==> src/rtl/dsp_pkg.sv <==
// Shared definitions for the DSP48A1 result collector: default widths, saturation
// limits and the round/shift/saturate helper used by the collector datapath.
package dsp_pkg;

    localparam int DSP_P_W   = 48;
    localparam int DSP_OUT_W = 18;
    localparam int CALC_W    = 65;

    localparam logic signed [DSP_OUT_W-1:0] SAT_MAX = {1'b0, {(DSP_OUT_W-1){1'b1}}};
    localparam logic signed [DSP_OUT_W-1:0] SAT_MIN = {1'b1, {(DSP_OUT_W-1){1'b0}}};

    localparam logic signed [CALC_W-1:0] CALC_ONE = 1;

    // Returns {sat_flag, data}; data holds the result in its low out_w bits.
    // One guard bit above the 64-bit input keeps the rounding add from overflowing.
    function automatic logic [CALC_W-1:0] round_shift_sat(
        input logic signed [63:0] p,
        input int                 shift,
        input bit                 round,
        input bit                 sat,
        input int                 out_w
    );
        logic signed [CALC_W-1:0] r;
        logic signed [CALC_W-1:0] s;
        logic signed [CALC_W-1:0] hi;
        logic signed [CALC_W-1:0] lo;
        logic                     flag;
        logic [63:0]              data;
        r = {p[63], p};
        if (round && shift > 0) begin
            r = r + (CALC_ONE <<< (shift - 1));
        end
        s    = r >>> shift;
        hi   = (CALC_ONE <<< (out_w - 1)) - CALC_ONE;
        lo   = -(CALC_ONE <<< (out_w - 1));
        flag = (s > hi) || (s < lo);
        data = s[63:0];
        if (sat && (s > hi)) begin
            data = hi[63:0];
        end else if (sat && (s < lo)) begin
            data = lo[63:0];
        end
        return {flag, data};
    endfunction

endpackage

==> src/rtl/dsp_res_fifo.sv <==
// Small synchronous result FIFO with async active-low reset, synchronous flush
// and an occupancy output used by the collector's credit logic.
module dsp_res_fifo #(
    parameter int W     = 20,
    parameter int DEPTH = 4
) (
    input  logic                     i_clk,
    input  logic                     i_rst_n,
    input  logic                     i_flush,
    input  logic                     i_push,
    input  logic [W-1:0]             i_wdata,
    input  logic                     i_pop,
    output logic [W-1:0]             o_rdata,
    output logic                     o_valid,
    output logic [$clog2(DEPTH):0]   o_level
);

    localparam int AW = $clog2(DEPTH);
    localparam int LW = AW + 1;

    logic [W-1:0]  r_mem [DEPTH];
    logic [AW-1:0] r_wptr;
    logic [AW-1:0] r_rptr;
    logic [LW-1:0] r_level;
    logic          w_doPush;
    logic          w_doPop;

    assign w_doPop  = i_pop & (r_level != '0);
    assign w_doPush = i_push & (r_level != LW'(DEPTH));

    // Pointers wrap naturally because DEPTH is a power of two.
    always_ff @(posedge i_clk or negedge i_rst_n) begin
        if (!i_rst_n) begin
            for (int i = 0; i < DEPTH; i++) begin
                r_mem[i] <= '0;
            end
            r_wptr  <= '0;
            r_rptr  <= '0;
            r_level <= '0;
        end else if (i_flush) begin
            r_wptr  <= '0;
            r_rptr  <= '0;
            r_level <= '0;
        end else begin
            if (w_doPush) begin
                r_mem[r_wptr] <= i_wdata;
                r_wptr        <= r_wptr + 1'b1;
            end
            if (w_doPop) begin
                r_rptr <= r_rptr + 1'b1;
            end
            r_level <= r_level + LW'(w_doPush) - LW'(w_doPop);
        end
    end

    assign o_rdata = r_mem[r_rptr];
    assign o_valid = (r_level != '0);
    assign o_level = r_level;

endmodule

==> src/rtl/dsp_result_collector.sv <==
// Collects DSP48A1 P results after the slice's fixed latency, scales them to OUT_W bits
// and queues them behind a valid/ready port; credits keep the slice from ever stalling.
module dsp_result_collector
    import dsp_pkg::*;
#(
    parameter int P_W   = DSP_P_W,
    parameter int OUT_W = DSP_OUT_W,
    parameter int SHIFT = 0,
    parameter int ROUND = 1,
    parameter int SAT   = 1,
    parameter int LAT   = 2,
    parameter int DEPTH = 4
) (
    input  logic                     clk,
    input  logic                     rst_n,
    input  logic                     in_valid,
    output logic                     in_ready,
    input  logic                     flush,
    input  logic [P_W-1:0]           p_in,
    input  logic                     carryout_in,
    output logic                     out_valid,
    input  logic                     out_ready,
    output logic [OUT_W-1:0]         out_data,
    output logic                     out_cy,
    output logic                     out_sat,
    output logic                     ovf_sticky,
    input  logic                     clr_sticky,
    output logic [$clog2(DEPTH):0]   level
);

    localparam int FW = OUT_W + 2;

    logic [LAT-1:0]        r_vpipe;
    logic                  r_sticky;
    logic                  w_accept;
    logic                  w_push;
    logic                  w_pop;
    logic [31:0]           w_credit;
    logic [CALC_W-1:0]     w_calc;
    logic                  w_satFlag;
    logic [OUT_W-1:0]      w_data;
    logic [FW-1:0]         w_wdata;
    logic [FW-1:0]         w_rdata;
    logic [$clog2(DEPTH):0] w_level;

    // Every accepted operation owns a FIFO slot from issue until it is popped.
    assign w_credit = 32'(w_level) + 32'($countones(r_vpipe));
    assign in_ready = (w_credit < 32'(DEPTH));
    assign w_accept = in_valid & in_ready;

    always_ff @(posedge clk or negedge rst_n) begin
        if (!rst_n) begin
            r_vpipe <= '0;
        end else if (flush) begin
            r_vpipe <= '0;
        end else begin
            r_vpipe[0] <= w_accept;
            for (int k = 1; k < LAT; k++) begin
                r_vpipe[k] <= r_vpipe[k-1];
            end
        end
    end

    assign w_push    = r_vpipe[LAT-1] & ~flush;
    assign w_calc    = round_shift_sat(64'(signed'(p_in)), SHIFT, (ROUND != 0), (SAT != 0), OUT_W);
    assign w_satFlag = w_calc[CALC_W-1];
    assign w_data    = w_calc[OUT_W-1:0];
    assign w_wdata   = {carryout_in, w_satFlag, w_data};
    assign w_pop     = out_valid & out_ready;

    dsp_res_fifo #(
        .W     (FW),
        .DEPTH (DEPTH)
    ) u_fifo (
        .i_clk   (clk),
        .i_rst_n (rst_n),
        .i_flush (flush),
        .i_push  (w_push),
        .i_wdata (w_wdata),
        .i_pop   (w_pop),
        .o_rdata (w_rdata),
        .o_valid (out_valid),
        .o_level (w_level)
    );

    // A saturating push takes priority over a simultaneous clear.
    always_ff @(posedge clk or negedge rst_n) begin
        if (!rst_n) begin
            r_sticky <= 1'b0;
        end else if (w_push && w_satFlag) begin
            r_sticky <= 1'b1;
        end else if (clr_sticky) begin
            r_sticky <= 1'b0;
        end
    end

    assign out_cy     = w_rdata[FW-1];
    assign out_sat    = w_rdata[FW-2];
    assign out_data   = w_rdata[OUT_W-1:0];
    assign ovf_sticky = r_sticky;
    assign level      = w_level;

endmodule

==> config.mk <==
export PLATFORM = asap7
export DESIGN_NAME = dsp_result_collector
export DESIGN_NICKNAME = d
export VERILOG_FILES = /design/src/rtl/dsp_pkg.sv /design/src/rtl/dsp_res_fifo.sv /design/src/rtl/dsp_result_collector.sv
export SDC_FILE = /design/constraint.sdc
export NUM_CORES = 1
export LEC_CHECK = 0
export ABC_CLOCK_PERIOD_IN_PS = 318
export BUFFER_PORTS_ARGS = -buffer_cell BUFx4_ASAP7_75t_R
export CAP_MARGIN = 20
export CORE_MARGIN = 1.5
export CORE_UTILIZATION = 58
export CORNER = BC
export DETAILED_ROUTE_END_ITERATION = 10
export GPL_ROUTABILITY_DRIVEN = 0
export GPL_TIMING_DRIVEN = 0
export PLACE_DENSITY = 0.82
export RECOVER_POWER = 50
export SYNTH_ARGS = -nofsm -noshare
export SYNTH_HDL_FRONTEND = slang
export SYNTH_HIERARCHICAL = 1
export SYNTH_MINIMUM_KEEP_SIZE = 0
export SYNTH_SLANG_ARGS = --single-unit
==> constraint.sdc <==
# times in ps, capacitances in fF
create_clock -name clk -period 318 [get_ports clk]
set_input_delay 63.6 -clock clk [delete_from_list [all_inputs] [get_ports clk]]
set_output_delay 63.6 -clock clk [all_outputs]
set_load 2 [all_outputs]
==> impl_results.md <==
- Placeable core area: 126 sq um
- Placed Cells: 822
- Maximum root-to-sink buffer count: 2
- Placed inst area: 90.3 sq um
- Final Critical Period: 275 ps
- Clock slew at reported path FFs: 21 ps
- Die width: 14.4 um
- Number of cells produced by synthesis: 572
- Share of synthesized registers carrying an async set or reset: 100%
- Fraction of final layout cells sized beyond drive strength 1: 34.3%
- Mapped Avg Cell Area: around 0.13 sq um
- Worst path top cell family by delay: buffers and inverters
- Top Ports: a little over 80
- Leakage Power: 50.0 nW
- Final cell count without fillers: 834
- Cts bufs inserted: 9
- Starting utilization of the core area: 60.2%
- Relative slew slack: 1.69%
- Height of the die: roughly 14 um
- Total half-perimeter wirelength after legalization and detailed placement: 1.25 mm
- Final Net Count: 807
- Power Dens Cells: 8770 mW/mm^2
- Number of unique standard cell types used by synthesis: 33
- Number of buffers inserted by post-CTS setup repair: 0
- Skew-Pair Late Insertion Delay: 49 ps
- Number of design-rule violations left by the first detailed-router iteration: 156
- Fill cell instance count of the final layout: 691
- Run status: finished, final reports clean
- Path type of the worst min-delay path: primary input to flop
- Commonest register cell after synthesis: DFFASRHQNx1_ASAP7_75t_R
- Hold buffer count at CTS: 0
- Leading area contributor after synthesis: DFFASRHQNx1_ASAP7_75t_R
- Synthesis-to-layout area growth: 20.4%
- Final core utilization: 72.5%
- Combined area of all synthesized cells: between 70 and 80 sq um
- Class of the most critical setup path: flop to primary output
- Final routed wire length divided by cell count: 2.11 um
- Number of pins with negative max-slew slack in the final report: 0
- Arrival @ worst endpoint: about 210 ps
- Setup TNS: 0 ps
- Clock tree from TritonCTS: built
- Remaining design rule violation count: 0
- Sort of element at the start of the critical path: flop
- Maximum number of pins on one net before global-route repair: 91
- Max incr delay on CP: approximately 42 ps
- 1st-pass router iterations: 4
- Top cell types by occurrence after synthesis: 94 x INVx1_ASAP7_75t_R, 90 x DFFASRHQNx1_ASAP7_75t_R, 56 x AO21x1_ASAP7_75t_R, 47 x NOR2x1_ASAP7_75t_R, 44 x AO21x2_ASAP7_75t_R
- Row cnt: 41
- H-tree lvl count: 3
- Vias in the first global route: 5398
- Aggregate routed wire length: 1.76 mm
- Multi-input gate area: approximately 33 sq um
- Quantity of I/O buffers inserted on ports: 80
- Register area share after synthesis: 45.0%
- Worst-case clock skew: 4.46 ps
- Final setup violation count: 0
- Slew at the pin with the worst max-slew slack: approximately 310 ps
- Post-cts repair resize count: 0
- TritonCTS sink count: 90
- Post-DR vias/cell: 6.91
- Area share of the largest cell type after synthesis: 45.0%
- Maximum vdd drop: 3.50 mV
- Yosys synthesis warning count: 33
- Cell chosen for the clock root: BUFx4_ASAP7_75t_R
- Cell types occupying the most area after synthesis: DFFASRHQNx1_ASAP7_75t_R 45%, AO21x1_ASAP7_75t_R 6.5%, AO21x2_ASAP7_75t_R 5.9%
- WP data required: 254 ps
- Area occupied by registers: 34.1 sq um
- Wire length of the first global-routing pass: 2.77 mm
- Final Hold Viols: 0
- Critical Path Fanout Max: 10
- Post-route cell area: 91.4 sq um
- Buffer and inverter count on the worst path: 3
- Area of the die: 208 sq um
- Cell type of the slowest stage on the worst timing path: DFFASRHQNx1_ASAP7_75t_R
- Total GRT Usage: 10.4%
- Period Utilization, post-route: roughly 86%
- Number of storage elements in the synthesis netlist: 90
- Via total after detailed routing: 5762
- ANT nets after route: 0
- Number of antenna repair diodes: 0
- Worst path most repeated cell: BUFx3_ASAP7_75t_R
- Max Cap Viol: 0
- Most common cell in the synthesized netlist: INVx1_ASAP7_75t_R
- Cells along the critical path: BUFx3, BUFx3, NAND2x1, OA211x2, AO21x1, BUFx4
- RSZ-0062 raised after global routing: no
- Critical Path Sink Type: primary output
- Total gr overflow: 0
- Maximum clock frequency: 3.64 GHz
[metal layers]
layer  GRT usage, %  routed length (um)  vias up  share of wire [%]
M3             21.5                 860      473                 49
M5             2.40                  44        0                2.5
M7                0                   0        -                  0
M4             3.92                 283       45                 16
M6                0                   0        0                  0
M1                -                   -     2146                  -
M2             23.0                 570     3098                 32
[area by class of cell]
type,instances,area share (%)
repair buffers,80,8.90
plain buffers,40,4.13
flip-flops and latches,90,37.3
tie cells,90,4.31
inverters,95,4.56
clock buffers,12,1.53
multi-input cells,345,36.6
well taps,82,2.62
[worst paths after layout]
kind	start	to	slack (ps)	cells past startpoint
setup reg to reg	u_fifo/o_level[2]	u_fifo/o_level[2]	63	11
hold / removal	in_valid	r_vpipe[0]	26	2
hold reg to reg	r_vpipe[0]	r_vpipe[1]	41	1
min in group asynchronous	rst_n	u_fifo/r_mem[6]	70	1
setup / recovery	u_fifo/r_rptr[0]	out_data[0]	43	6
max in group asynchronous	rst_n	u_fifo/r_mem[17]	178	1
[stage by stage]
stage / total power [mW] / setup WS [ps] / hold slack (ps)
global route: 0.826 / 36.7 / 25.3
finish: 0.802 / 43.4 / 26.2
detailed placement: 0.571 / 53.8 / 40.9
CTS: 0.802 / 44.6 / 27.3
global placement: 0.568 / 55.4 / 39.2
floorplan: 0.485 / 70.7 / 38.4
[registers in the layout (all words and copies together) (netlist names)]
name,flops
u_fifo/o_level,3
u_fifo/r_rptr,2
u_fifo/r_wptr,2
u_fifo/r_mem,80
ovf_sticky,1
r_vpipe,2
[power by group]
part	switching, mW	internal (mW)	leakage (nW)
Combinational	0.0998	0.117	39.1
Clock	0.132	0.107	1.11
Sequential	0.0133	0.332	9.83
Total	0.245	0.557	50.0
[logic make-up (layout without fill, tap and decap cells)]
group                    after synthesis  in the layout  synth area share (%)
AO/OA/AOI/OAI                        171            171                  22.8
buffers and inverters                135            227                  10.7
AND/OR/NAND/NOR                      167            167                  19.9
XOR/XNOR                               5              5                  1.06
other                                  2             90                 0.115
flip-flops                            90             90                  45.0
adder cells (fa/ha/maj)                2              2                 0.442
[cells in the final DEF, fill, tap and decap left out, drive strengths merged]
master and count:
OR3 24, TIEHI 90, MAJ 1, DFFASRHQN 90, AND4 7, XNOR2 4, INV 95, AO32 1
FA 1, AND2 7, AO21 100, AOI21 2, BUF 132, OR2 1, AND5 2, NOR3 1
AND3 43, NAND2 27, OR4 7, NOR2 48, OAI21 2, AO31 1, OA21 40, OA211 24
XOR2 1, AOI211 1
[worst reg2reg max path, stage by stage, from the launching register on]
cell and delay (ps):
DFFASRHQNx1_ASAP7_75t_R 41, BUFx3_ASAP7_75t_R 19, AND3x1_ASAP7_75t_R 26, INVx1_ASAP7_75t_R 10, AND2x2_ASAP7_75t_R 19, INVx1_ASAP7_75t_R 13, OR2x2_ASAP7_75t_R 22, AOI21x1_ASAP7_75t_R 11
FAx1_ASAP7_75t_R 21, XNOR2x2_ASAP7_75t_R 28, XNOR2x2_ASAP7_75t_R 20, AND2x2_ASAP7_75t_R 14
(Power assumes the default switching activity.)
